**src/rtl/reloj_display_pkg.sv**
```systemverilog
// Shared constants, FSM encoding and helpers for the stopwatch display path.
package reloj_display_pkg;

  localparam int DIGITS    = 4;
  localparam int BCD_CLAMP = 99;

  // Segment patterns {g,f,e,d,c,b,a}, active-low (common anode)
  localparam logic [6:0] SEG_0   = 7'b1000000;
  localparam logic [6:0] SEG_1   = 7'b1111001;
  localparam logic [6:0] SEG_2   = 7'b0100100;
  localparam logic [6:0] SEG_3   = 7'b0110000;
  localparam logic [6:0] SEG_4   = 7'b0011001;
  localparam logic [6:0] SEG_5   = 7'b0010010;
  localparam logic [6:0] SEG_6   = 7'b0000010;
  localparam logic [6:0] SEG_7   = 7'b1111000;
  localparam logic [6:0] SEG_8   = 7'b0000000;
  localparam logic [6:0] SEG_9   = 7'b0010000;
  localparam logic [6:0] SEG_OFF = 7'b1111111;

  typedef enum logic [1:0] {
    ST_IDLE    = 2'd0,
    ST_CONV_HI = 2'd1,
    ST_CONV_LO = 2'd2,
    ST_LOAD    = 2'd3
  } state_e;

  // Non-decimal nibbles cannot occur after clamping; they show blank
  function automatic logic [6:0] seg_encode(input logic [3:0] d);
    case (d)
      4'd0:    return SEG_0;
      4'd1:    return SEG_1;
      4'd2:    return SEG_2;
      4'd3:    return SEG_3;
      4'd4:    return SEG_4;
      4'd5:    return SEG_5;
      4'd6:    return SEG_6;
      4'd7:    return SEG_7;
      4'd8:    return SEG_8;
      4'd9:    return SEG_9;
      default: return SEG_OFF;
    endcase
  endfunction

  // Two BCD digits only: anything above 99 saturates
  function automatic logic [6:0] clamp99(input logic [6:0] v);
    return (v > 7'(BCD_CLAMP)) ? 7'(BCD_CLAMP) : v;
  endfunction

endpackage

```
**src/rtl/reloj_display_bcd7_serial.sv**
```systemverilog
// Serial double-dabble: 7-bit binary to two BCD digits in 7 shift cycles.
module bcd7_serial
  import reloj_display_pkg::*;
(
  input  logic       clk,
  input  logic       rst,
  input  logic       start,
  input  logic [6:0] bin,
  output logic       done,
  output logic [7:0] bcd
);

  logic [6:0] bin_q;
  logic [7:0] bcd_q;
  logic [2:0] cnt_q;
  logic [7:0] adj_w;

  // Add-3 correction on each nibble ahead of the shift
  generate
    for (genvar gi = 0; gi < 2; gi++) begin : g_adj
      assign adj_w[gi*4 +: 4] = (bcd_q[gi*4 +: 4] >= 4'd5) ? bcd_q[gi*4 +: 4] + 4'd3
                                                            : bcd_q[gi*4 +: 4];
    end
  endgenerate

  // Load on start, then shift the {bcd, bin} pair left once per cycle until 7 shifts are done
  always_ff @(posedge clk or negedge rst) begin
    if (!rst) begin
      bin_q <= '0;
      bcd_q <= '0;
      cnt_q <= 3'd7;
    end else if (start) begin
      bin_q <= bin;
      bcd_q <= '0;
      cnt_q <= 3'd0;
    end else if (cnt_q != 3'd7) begin
      bcd_q <= {adj_w[6:0], bin_q[6]};
      bin_q <= {bin_q[5:0], 1'b0};
      cnt_q <= cnt_q + 3'd1;
    end
  end

  assign done = (cnt_q == 3'd7);
  assign bcd  = bcd_q;

endmodule

```
**src/rtl/reloj_display.sv**
```systemverilog
// Frame-synchronous snapshot of the time bus, BCD conversion and 4-digit 7-segment scan.
module reloj_display
  import reloj_display_pkg::*;
#(
  parameter int SCAN_DIV = 50000
) (
  input  logic       clk,
  input  logic       rst,
  input  logic [6:0] sec,
  input  logic [6:0] min,
  input  logic [6:0] hs,
  input  logic       mode,
  input  logic       blank,
  output logic [6:0] seg,
  output logic       dp,
  output logic [3:0] an,
  output logic       busy
);

  localparam int CW = (SCAN_DIV > 1) ? $clog2(SCAN_DIV) : 1;

  logic [CW-1:0] scan_cnt_q;
  logic [1:0]    dig_idx_q;
  logic          scan_wrap;
  logic          capture;

  state_e        state_q, state_d;
  logic [3:0]    step_q, step_d;
  logic [6:0]    lo_q, lo_d;
  logic [7:0]    hi_bcd_q, hi_bcd_d;
  logic [15:0]   disp_q, disp_d;

  logic          conv_start;
  logic [6:0]    conv_bin;
  logic          conv_done;
  logic [7:0]    conv_bcd;

  logic [3:0]    digit_w [DIGITS];
  logic [3:0]    an_w;
  logic [6:0]    seg_q;
  logic          dp_q;
  logic [3:0]    an_q;

  assign scan_wrap = (scan_cnt_q == CW'(SCAN_DIV - 1));
  assign capture   = scan_wrap && (dig_idx_q == 2'd3) && (state_q == ST_IDLE);

  // Per-digit time slice and digit index
  always_ff @(posedge clk or negedge rst) begin
    if (!rst) begin
      scan_cnt_q <= '0;
      dig_idx_q  <= 2'd0;
    end else if (scan_wrap) begin
      scan_cnt_q <= '0;
      dig_idx_q  <= dig_idx_q + 2'd1;
    end else begin
      scan_cnt_q <= scan_cnt_q + CW'(1);
    end
  end

  // FSM next state: hi converts during steps 0..7, lo during 8..14, LOAD at step 15
  always_comb begin
    state_d    = state_q;
    step_d     = step_q + 4'd1;
    lo_d       = lo_q;
    hi_bcd_d   = hi_bcd_q;
    disp_d     = disp_q;
    conv_start = 1'b0;
    conv_bin   = lo_q;
    case (state_q)
      ST_IDLE: begin
        step_d = 4'd0;
        if (capture) begin
          conv_start = 1'b1;
          conv_bin   = clamp99(mode ? hs : min);
          lo_d       = clamp99(mode ? min : sec);
          state_d    = ST_CONV_HI;
        end
      end
      ST_CONV_HI: begin
        if (step_q == 4'd7) begin
          hi_bcd_d   = conv_bcd;
          conv_start = 1'b1;
          conv_bin   = lo_q;
          state_d    = ST_CONV_LO;
        end
      end
      ST_CONV_LO: begin
        if (step_q == 4'd14) state_d = ST_LOAD;
      end
      ST_LOAD: begin
        if (conv_done) disp_d = {hi_bcd_q, conv_bcd};
        state_d = ST_IDLE;
      end
      default: state_d = ST_IDLE;
    endcase
  end

  // FSM and display register state
  always_ff @(posedge clk or negedge rst) begin
    if (!rst) begin
      state_q  <= ST_IDLE;
      step_q   <= 4'd0;
      lo_q     <= '0;
      hi_bcd_q <= '0;
      disp_q   <= '0;
    end else begin
      state_q  <= state_d;
      step_q   <= step_d;
      lo_q     <= lo_d;
      hi_bcd_q <= hi_bcd_d;
      disp_q   <= disp_d;
    end
  end

  bcd7_serial u_bcd (
    .clk   (clk),
    .rst   (rst),
    .start (conv_start),
    .bin   (conv_bin),
    .done  (conv_done),
    .bcd   (conv_bcd)
  );

  generate
    for (genvar gi = 0; gi < DIGITS; gi++) begin : g_dig
      assign digit_w[gi] = disp_q[gi*4 +: 4];
      assign an_w[gi]    = (dig_idx_q != 2'(gi));
    end
  endgenerate

  // Registered pin drivers; blanking forces everything dark without touching the scan
  always_ff @(posedge clk or negedge rst) begin
    if (!rst) begin
      an_q  <= 4'b1111;
      seg_q <= SEG_OFF;
      dp_q  <= 1'b1;
    end else if (blank) begin
      an_q  <= 4'b1111;
      seg_q <= SEG_OFF;
      dp_q  <= 1'b1;
    end else begin
      an_q  <= an_w;
      seg_q <= seg_encode(digit_w[dig_idx_q]);
      dp_q  <= (dig_idx_q != 2'd2);
    end
  end

  assign an   = an_q;
  assign seg  = seg_q;
  assign dp   = dp_q;
  assign busy = (state_q != ST_IDLE);

endmodule

```
**config.mk**
```make
export PLATFORM = asap7
export DESIGN_NAME = reloj_display
export DESIGN_NICKNAME = d
export VERILOG_FILES = /design/src/rtl/reloj_display_pkg.sv /design/src/rtl/reloj_display_bcd7_serial.sv /design/src/rtl/reloj_display.sv
export SDC_FILE = /design/constraint.sdc
export NUM_CORES = 1
export LEC_CHECK = 0
export ABC_CLOCK_PERIOD_IN_PS = 215
export BUFFER_PORTS_ARGS = -buffer_cell BUFx2_ASAP7_75t_R
export CAP_MARGIN = 20
export CORE_MARGIN = 1
export CORE_UTILIZATION = 45
export CORNER = BC
export DETAILED_ROUTE_END_ITERATION = 7
export GPL_TIMING_DRIVEN = 0
export PLACE_DENSITY = 0.69
export SETUP_SLACK_MARGIN = 30.0
export SYNTH_ARGS = -nofsm -noshare
export SYNTH_HDL_FRONTEND = slang
export SYNTH_SLANG_ARGS = --single-unit
```
**constraint.sdc**
```tcl
# times in ps, capacitances in fF
create_clock -name clk -period 215 [get_ports clk]
set_clock_uncertainty 5 [all_clocks]
set_input_delay 10.75 -clock clk [delete_from_list [all_inputs] [get_ports clk]]
set_output_delay 10.75 -clock clk [all_outputs]
set_load 1 [all_outputs]
```
==> flow_summary.json, run 1 <==
{
  "violations": "setup timing",
  "crit_fanout": 4,
  "fillers": 769,
  "setup_tns_ps": -6.12,
  "regArea_um2": 31.8,
  "die_w_um": 14.3,
  "crit_type": "register to register",
  "fin_area_um2": 91.7,
  "path_buf_inv": 0,
  "synthCells": 455,
  "cts-root-buf": "BUFx4",
  "grt_max_degree": 30,
  "initialDrtViolationCount": 110,
  "initial_utilization": 0.457,
  "die_h_um": 14.3,
  "nets": 720,
  "ctsLongestPathBuffers": 2,
  "crit_path_start_kind": "register",
  "cts_tree": "done",
  "rsz0062_at_grt": "true",
  "worst_pin_slew_ps": 79.5,
  "pre_cts_ws_ps": -25.5,
  "dp.final_hpwl_um": 892,
  "ios": 38,
  "period_share": 1.02,
  "powerDensity_nw_per_um2": 8960,
  "route.detailed.drc": 0,
  "synth.most_common_cell": "DFFASRHQNx1",
  "dr.pass1.iters": 3,
  "clkLatencyLatePin_ps": 49,
  "port_buffers": 36,
  "avgSynthCellArea_um2": 0.150,
  "cts.clk_slew.worst_paths_ps": 21,
  "max-slew-margin-rel": 0.751,
  "required_ps": 245,
  "clkSinkCount": 84,
  "critPathSlowestCell": "DFFASRHQNx1",
  "synth.largest_area_cell": "DFFASRHQNx1",
  "synthArstFlopShare": 1.00,
  "p_leak_nw": 60.0,
  "fin_crit_ps": 219,
  "critPathTopFamily": "simple AND/OR/NAND/NOR gates",
  "netlist_top_cells_count": "84 x DFFASRHQNx1, 51 x AND2x2, 41 x INVx1, 33 x AO21x1, 32 x NAND2x1",
  "num_rows": 45,
  "crit_chain": "OR5x2 -> OR5x1 -> OR4x2 -> XNOR2x2 -> AND2x2",
  "wl_um": 1300,
  "viasPerCell": 6.24,
  "cp_slowest_stage_delay_ps": 46,
  "yosysUniqueCellTypes": 38,
  "grt_usage": 0.0810,
  "core-area_um2": 149,
  "syn2layout_area_growth_pct": 34.7,
  "num_vias": 4933,
  "outcome": "finished, violations left",
  "detail-route-antenna-nets": 0,
  "finalHoldViolCount": 0,
  "finalMaxSlewViolations": 0,
  "seq_area_frac_synth": 0.468,
  "grt_pass1_wl_um": 2190,
  "drv_cap": 0,
  "yosys_warnings": 1,
  "setup_viol": 2,
  "numCtsBuffers": 9,
  "dieArea_um2": 204,
  "netlist_area_um2": 68.1,
  "yosys.area.top_type_share": 0.468,
  "rrSetupSlack_ps": -4,
  "overflow": 0,
  "placed_area_um2": 78.6,
  "gp_congestion": 0.523,
  "yosys_register_bits": 84,
  "arrival_ps": 249,
  "grt_pass1_vias": 4806,
  "synth_ff_type": "DFFASRHQNx1",
  "multi_input_area_um2": 33.6,
  "wl_per_cell_um": 1.65,
  "max_freq_ghz": 4.57,
  "drive_above_1_share": 0.454,
  "cp-end-kind": "register",
  "worstHoldPathType": "input port to register",
  "synthTopCellsByArea": "DFFASRHQNx1 47%, AND2x2 6.6%, AOI21x1 4.5%",
  "ir_worst_vdd_uv": 2890,
  "htreeDepth": 3,
  "setup_ws_ps": -3.63,
  "antenna_cells": 0
}
[state kept, by name, indices dropped and copies added (netlist names), 7 cells and up]
signal	flops
u_bcd.bcd	8
hi_bcd_q	8
lo_q	7
u_bcd.bin_q	7
scan_cnt_q	16
disp_q	16
seg	7
[layer usage]
metal	part of all wire	track usage	wire (um)
M5	0.024	0.0269	31
M2	0.38	0.171	498
M4	0.058	0.0201	76
M3	0.53	0.175	695
M6	0	0	0
M7	0	0	0
[cells by family (layout without fill, tap and decap cells)]
| logic type | after synthesis | in the layout | synth area share |
|---|---|---|---|
| other | 1 | 84 | 0.000642 |
| AOI/OAI and AO/OA | 130 | 130 | 0.231 |
| xor gates and xnor gates | 14 | 14 | 0.0330 |
| DFF | 84 | 84 | 0.468 |
| and+or+nand+nor | 157 | 157 | 0.212 |
| buffers and inverters | 69 | 231 | 0.0563 |
[cells in the final DEF, fill, tap and decap left out, types with 3 or more instances in the layout]
cell         count
BUFx2           89
AND4x1           3
INVx3            4
AND3x1          17
DFFASRHQNx1     84
OR4x1            9
AOI221x1         3
NAND2x1         26
INVx1           38
NAND2x2          7
XOR2x2           5
AO21x1          33
OA211x2         10
OR3x4            3
BUFx3           53
OA21x2          18
OR4x2            3
AO221x1          5
AND2x4           7
AND2x2          44
OR5x1            3
AO211x2          6
XNOR2x2          9
OR3x1           16
OR2x2            3
NOR2x1           8
BUFx4            9
TIEHIx1         84
OAI21x1         11
BUFx6f          25
BUFx12f          3
AOI211x1         9
AOI21x1         26
[final timing paths]
kind                            cells after the start             end           from
min in group asynchronous                           5          seg[4]            rst
max in group asynchronous                           7           an[0]            rst
worst min-delay path                                4  u_bcd.bin_q[1]          hs[1]
worst max register to register                      5  scan_cnt_q[14]  scan_cnt_q[4]
worst max-delay path                                5  scan_cnt_q[14]  scan_cnt_q[4]
worst min register to register                      1       disp_q[9]    hi_bcd_q[1]
[where the power goes]
| part | leakage [nW] | internal [mW] | switching, mW |
|---|---|---|---|
| Combinational | 49.8 | 0.0417 | 0.0504 |
| Sequential | 8.89 | 0.358 | 0.000693 |
| Clock | 1.30 | 0.156 | 0.214 |
| Total | 60.0 | 0.556 | 0.265 |
[what timing repair did]
action / 4_1_cts / 5_1_grt
pin swaps: 19 / 19
hold buffers: 41 / 0
setup endpoints to repair: 60 / 63
endpoints found under the hold margin: 57 / 0
setup buffers: 53 / 11
resized for setup: 43 / 14
cloned: 2 / 1
[cell type report]
cell class,count,share of cell area
inverter,42,0.0216
tap,90,0.0286
tie,84,0.0401
sequential,84,0.347
clock buffer,11,0.0138
multi-input combinational,301,0.366
timing repair buffer,146,0.143
clock inverter,5,0.00461
buffer,27,0.0353
[metrics by stage]
stage          instances  hold WS (ps)  utilization  power, mW
3_3_place_gp         664          30.3        0.523      0.439
4_1_cts              778         0.948        0.606      0.829
3_5_place_dp         666          30.4        0.528      0.444
5_1_grt              790         0.710        0.616      0.851
2_1_floorplan        538         -20.0            -      0.409
6_report             790          3.41        0.616      0.822
[worst register-to-register path: cells and delay by family (launching register included)]
family / cells / stage delay (ps)
flip-flops: 1 / 46
AND/OR/NAND/NOR: 4 / 132
XOR/XNOR: 1 / 22
No activity file was read; power rests on OpenSTA's default activity.
==> inputs of run 2 (changes only) <==
CORE_UTILIZATION = 55   (was 45)
PLACE_DENSITY = 0.81   (was 0.69)
==> run 2 against run 1 <==
Effect of this change:
- the flow now finishes without violations
- die area down 16%
- clock power is essentially flat
- total power hardly changed
- sequential power barely moved
- sequential share of layout area is 0.27 points lower
- critical path type unchanged
- critical endpoint unchanged
==> flow_summary.json, run 2 (synthesized netlist as in run 1, its figures left out) <==
{
  "cp.depth": 5,
  "final_cell_mix": "88 x BUFx2, 84 x DFFASRHQNx1, 84 x TIEHIx1",
  "cts_tree": "done",
  "max-slew-margin-rel": 0.822,
  "critPathTopFamily": "simple AND/OR/NAND/NOR gates",
  "cts.clk_slew.worst_paths_ps": 21,
  "worst_pin_slew_ps": 57.0,
  "ir_worst_vdd_uv": 5730,
  "numCtsBuffers": 9,
  "outcome": "finished clean",
  "crit_start": "scan_cnt_q[4]",
  "crit_chain": "OR5x2 -> OR5x1 -> OR4x2 -> XNOR2x2 -> AND2x2",
  "wl_um": 1410,
  "crit_fanout": 4,
  "dp.final_hpwl_um": 866,
  "fin_crit_ps": 214,
  "detail-route-antenna-nets": 0,
  "grt_usage": 0.0978,
  "crit_path_start_kind": "register",
  "syn2layout_area_growth_pct": 35.7,
  "initialDrtViolationCount": 174,
  "crit_type": "register to register",
  "cp-end-kind": "register",
  "required_ps": 246,
  "port_buffers": 36,
  "viasPerCell": 6.67,
  "cts-root-buf": "BUFx4",
  "drv_cap": 0,
  "finalHoldViolCount": 0,
  "rsz0062_at_grt": "true",
  "clkSinkCount": 84,
  "grt_pass1_wl_um": 2280,
  "clkLatencyLatePin_ps": 49,
  "fillers": 489,
  "grt_max_degree": 40,
  "wl_per_cell_um": 1.82,
  "die_w_um": 13.1,
  "placed_area_um2": 78.3,
  "num_rows": 40,
  "fin_area_um2": 92.4,
  "dieArea_um2": 172,
  "powerDensity_nw_per_um2": 8900,
  "cp_slowest_stage_delay_ps": 46,
  "grt_pass1_vias": 4834,
  "dp_cells": 656,
  "max_freq_ghz": 4.68,
  "route.detailed.drc": 0,
  "reg2reg_to": "scan_cnt_q[14]",
  "ff2ff_path_depth": 5,
  "core-area_um2": 120,
  "final_common_cell": "BUFx2",
  "ios": 38,
  "period_share": 0.994,
  "arrival_ps": 245,
  "min_path_cells": 5,
  "finalNonFillerCells": 777,
  "die_h_um": 13.1,
  "htreeDepth": 3,
  "nets": 717,
  "drive_above_1_share": 0.459,
  "critPathSlowestCell": "DFFASRHQNx1",
  "crit_path_end": "scan_cnt_q[14]",
  "reg_top3": "disp_q: 16 flops, scan_cnt_q: 16 flops",
  "rrSetupSlack_ps": 1,
  "antenna_cells": 0,
  "num_vias": 5184,
  "worstHoldPathType": "input port to register",
  "power_mw": 0.822,
  "setup_viol": 0,
  "path_buf_inv": 0,
  "gp_congestion": 0.512,
  "finalMaxSlewViolations": 0,
  "r2r-start": "scan_cnt_q[4]",
  "overflow": 0,
  "p_leak_nw": 62.4,
  "ctsLongestPathBuffers": 2,
  "fin_util": 0.773,
  "dr.pass1.iters": 4,
  "initial_utilization": 0.570
}
-- run 2: cell types whose count changed in the layout (fill, tap and decap cells not counted), sizes merged --
| cell | delta |
|---|---|
| BUF | -3 |
-- run 2: repair_timing --
item                       4_1_cts  5_1_grt
setup endpoints to repair       60       64
setup buffers                   52        9
gates resized for setup         42       39
cloned                           3        1
pin swaps                       32       29
hold endpoints to repair        69        0
hold buffers                    40        0
-- run 2: through the flow --
step / worst slack [ps] / setup TNS, ps / hold WS (ps)
final: 1.33 / 0 / 4.30
after global routing: -2.00 / -2.00 / 3.17
after CTS: -1.28 / -1.28 / 2.77
after detailed placement: -25.1 / -67.1 / 15.0
after global placement: -22.9 / -57.1 / 30.2
after floorplan: -16.0 / -30.0 / -20.0
-- run 2: where the power goes --
part | switching [mW] | internal (mW)
Combinational | 0.0509 | 0.0414
Clock | 0.215 | 0.156
Sequential | 0.000734 | 0.358
Total | 0.267 | 0.555
-- run 2: layer usage --
metal	vias up	wire length (um)	GRT usage
M7	-	0	0
M6	0	0	0
M5	0	30	0.0256
M4	26	122	0.0219
M3	321	776	0.213
M2	2886	484	0.215
M1	1951	-	-
-- run 2: cell type report --
cell class | count | area [um2] | area share
Sequential cell | 84 | 31.8 | 0.345
Multi-Input combinational cell | 301 | 34.5 | 0.373
Buffer | 27 | 3.27 | 0.0353
Tie cell | 84 | 3.67 | 0.0398
Tap cell | 80 | 2.33 | 0.0252
Inverter | 42 | 1.97 | 0.0213
Clock inverter | 5 | 0.408 | 0.00442
Timing Repair Buffer | 143 | 13.2 | 0.143
Clock buffer | 11 | 1.27 | 0.0137
-- run 2: how the worst min path moves through the flow --
stage               startpoint            to  slack (ps)
floorplan                  rst         an[0]         -20
global placement         blank        seg[2]          30
detailed placement         rst  u_bcd.bcd[7]          15
CTS                     sec[4]       lo_q[4]           3
global route            sec[4]       lo_q[4]           3
finish                  sec[6]       lo_q[2]           4
-- run 2: tightest hold or removal path: cells and delay by family --
family,cells,cell delay [ps]
buffers and inverters,2,23
AND/OR/NAND/NOR,1,13
AO/OA/AOI/OAI,2,24
==> inputs of run 3 (changes only) <==
HOLD_SLACK_MARGIN = 8.0   (was not set)
==> run 3 against run 2 <==
Effect of this change:
- utilization rose by 0.82 points
- first-iteration DRC count fell by 30%
- register-to-register slack barely moved
- critical path type unchanged
- critical endpoint unchanged
- largest power group unchanged
- highest routed layer unchanged
==> flow_summary.json, run 3 (synthesized netlist as in run 1, its figures left out) <==
{
  "placed_area_um2": 78.3,
  "overflow": 0,
  "reg2reg_to": "scan_cnt_q[14]",
  "wl_um": 1480,
  "antenna_cells": 0,
  "drive_above_1_share": 0.470,
  "dr.pass1.iters": 4,
  "grtUsagem4": 0.0219,
  "period_share": 0.997,
  "route.detailed.drc": 0,
  "detail-route-antenna-nets": 0,
  "grt_pass1_wl_um": 2350,
  "ff2ff_path_depth": 5,
  "grt.m3_usage": 0.223,
  "critPathSlowestCell": "DFFASRHQNx1",
  "dp_cells": 656,
  "crit_type": "register to register",
  "die_h_um": 13.1,
  "max-slew-margin-rel": 0.789,
  "fin_area_um2": 93.4,
  "nets": 731,
  "initial_utilization": 0.570,
  "min_to": "u_bcd.bin_q[4]",
  "num_vias": 5303,
  "die_w_um": 13.1,
  "rrSetupSlack_ps": 0.6,
  "clkSinkCount": 84,
  "finalHoldViolCount": 0,
  "setup_tns_ps": 0,
  "cts-root-buf": "BUFx4",
  "htreeDepth": 3,
  "max_freq_ghz": 4.66,
  "clkLatencyLatePin_ps": 48,
  "crit_path_start_kind": "register",
  "final_common_cell": "BUFx2",
  "syn2layout_area_growth_pct": 37.2,
  "ir_worst_vdd_uv": 5990,
  "dp.final_hpwl_um": 866,
  "core-area_um2": 120,
  "grt_max_degree": 40,
  "r2r-start": "scan_cnt_q[0]",
  "busiest_layer": "M3",
  "initialDrtViolationCount": 121,
  "port_buffers": 36,
  "cts_tree": "done",
  "grt_pass1_vias": 4961,
  "outcome": "finished clean",
  "grt_usage": 0.101,
  "cp_slowest_stage_delay_ps": 46,
  "worstHoldPathType": "input port to register",
  "setup_viol": 0,
  "required_ps": 246,
  "viasPerCell": 6.70,
  "crit_fanout": 4,
  "grtUsagem2": 0.219,
  "ctsLongestPathBuffers": 2,
  "drv_cap": 0,
  "min_from": "min[4]",
  "numCtsBuffers": 9,
  "num_rows": 40,
  "wl_per_cell_um": 1.87,
  "arrival_ps": 246,
  "cts.clk_slew.worst_paths_ps": 20,
  "worst_pin_slew_ps": 67.4,
  "gp_congestion": 0.512,
  "finalMaxSlewViolations": 0,
  "finalNonFillerCells": 791,
  "rsz0062_at_grt": "true",
  "ios": 38,
  "reg_top3": "disp_q: 16 flops, scan_cnt_q: 16 flops",
  "final_cell_mix": "101 x BUFx2, 84 x DFFASRHQNx1, 84 x TIEHIx1",
  "p_leak_nw": 63.0,
  "cp-end-kind": "register",
  "crit_chain": "OR5x2 -> OR5x1 -> OR4x2 -> XNOR2x2 -> AND2x2",
  "powerDensity_nw_per_um2": 8890,
  "min_path_cells": 6,
  "fillers": 479,
  "fin_util": 0.781,
  "whs_ps": 10.9,
  "dieArea_um2": 172,
  "fin_crit_ps": 214
}
## run 3: what timing repair did
action	CTS	global route
setup buffers	52	10
gates cloned	3	1
endpoints found under the setup margin	60	64
hold buffers	53	0
pin swaps	32	28
endpoints found under the hold margin	70	0
gates resized for setup	42	37
## run 3: how the worst max path moves through the flow
stage | slack [ps] | startpoint | cells after the start | endpoint
after global routing | -4 | scan_cnt_q[0] | 5 | scan_cnt_q[14]
after detailed placement | -25 | scan_cnt_q[0] | 5 | scan_cnt_q[14]
after CTS | -1 | scan_cnt_q[0] | 5 | scan_cnt_q[14]
after floorplan | -16 | scan_cnt_q[1] | 5 | scan_cnt_q[14]
final | 0.6 | scan_cnt_q[0] | 5 | scan_cnt_q[14]
after global placement | -23 | scan_cnt_q[0] | 5 | scan_cnt_q[14]
## run 3: critical path, delay by kind of cell, from the launching register on
kind	cells	cell delay (ps)
and+or+nand+nor	4	128
DFF	1	46
xor gates and xnor gates	1	22
## run 3: cell type report
class	instances	area (um2)	area share
Tie cell	84	3.67	0.0393
Inverter	42	1.97	0.0211
Clock inverter	5	0.408	0.00437
Timing Repair Buffer	157	14.2	0.152
Clock buffer	11	1.27	0.0136
Sequential cell	84	31.8	0.341
Buffer	27	3.27	0.0350
Tap cell	80	2.33	0.0250
Multi-Input combinational cell	301	34.5	0.369
## run 3: metrics by stage
stage / total power [mW] / setup WS [ps]
2_1_floorplan: 0.409 / -16.0
3_3_place_gp: 0.438 / -22.9
3_5_place_dp: 0.444 / -25.1
4_1_cts: 0.825 / -1.28
5_1_grt: 0.852 / -3.67
6_report: 0.830 / 0.635
## run 3: metal layers
layer	part of all wire	vias to the layer above	routed length, um
M7	0	-	0
M6	0	0	0
M5	0.022	0	32
M4	0.090	27	133
M3	0.55	348	820
M2	0.33	2949	493
M1	-	1979	-
## run 3: report_power, final
part	internal, mW	switching (mW)	total, mW
clock	0.156	0.216	0.372
sequential	0.358	0.000734	0.359
combinational	0.0460	0.0534	0.0994
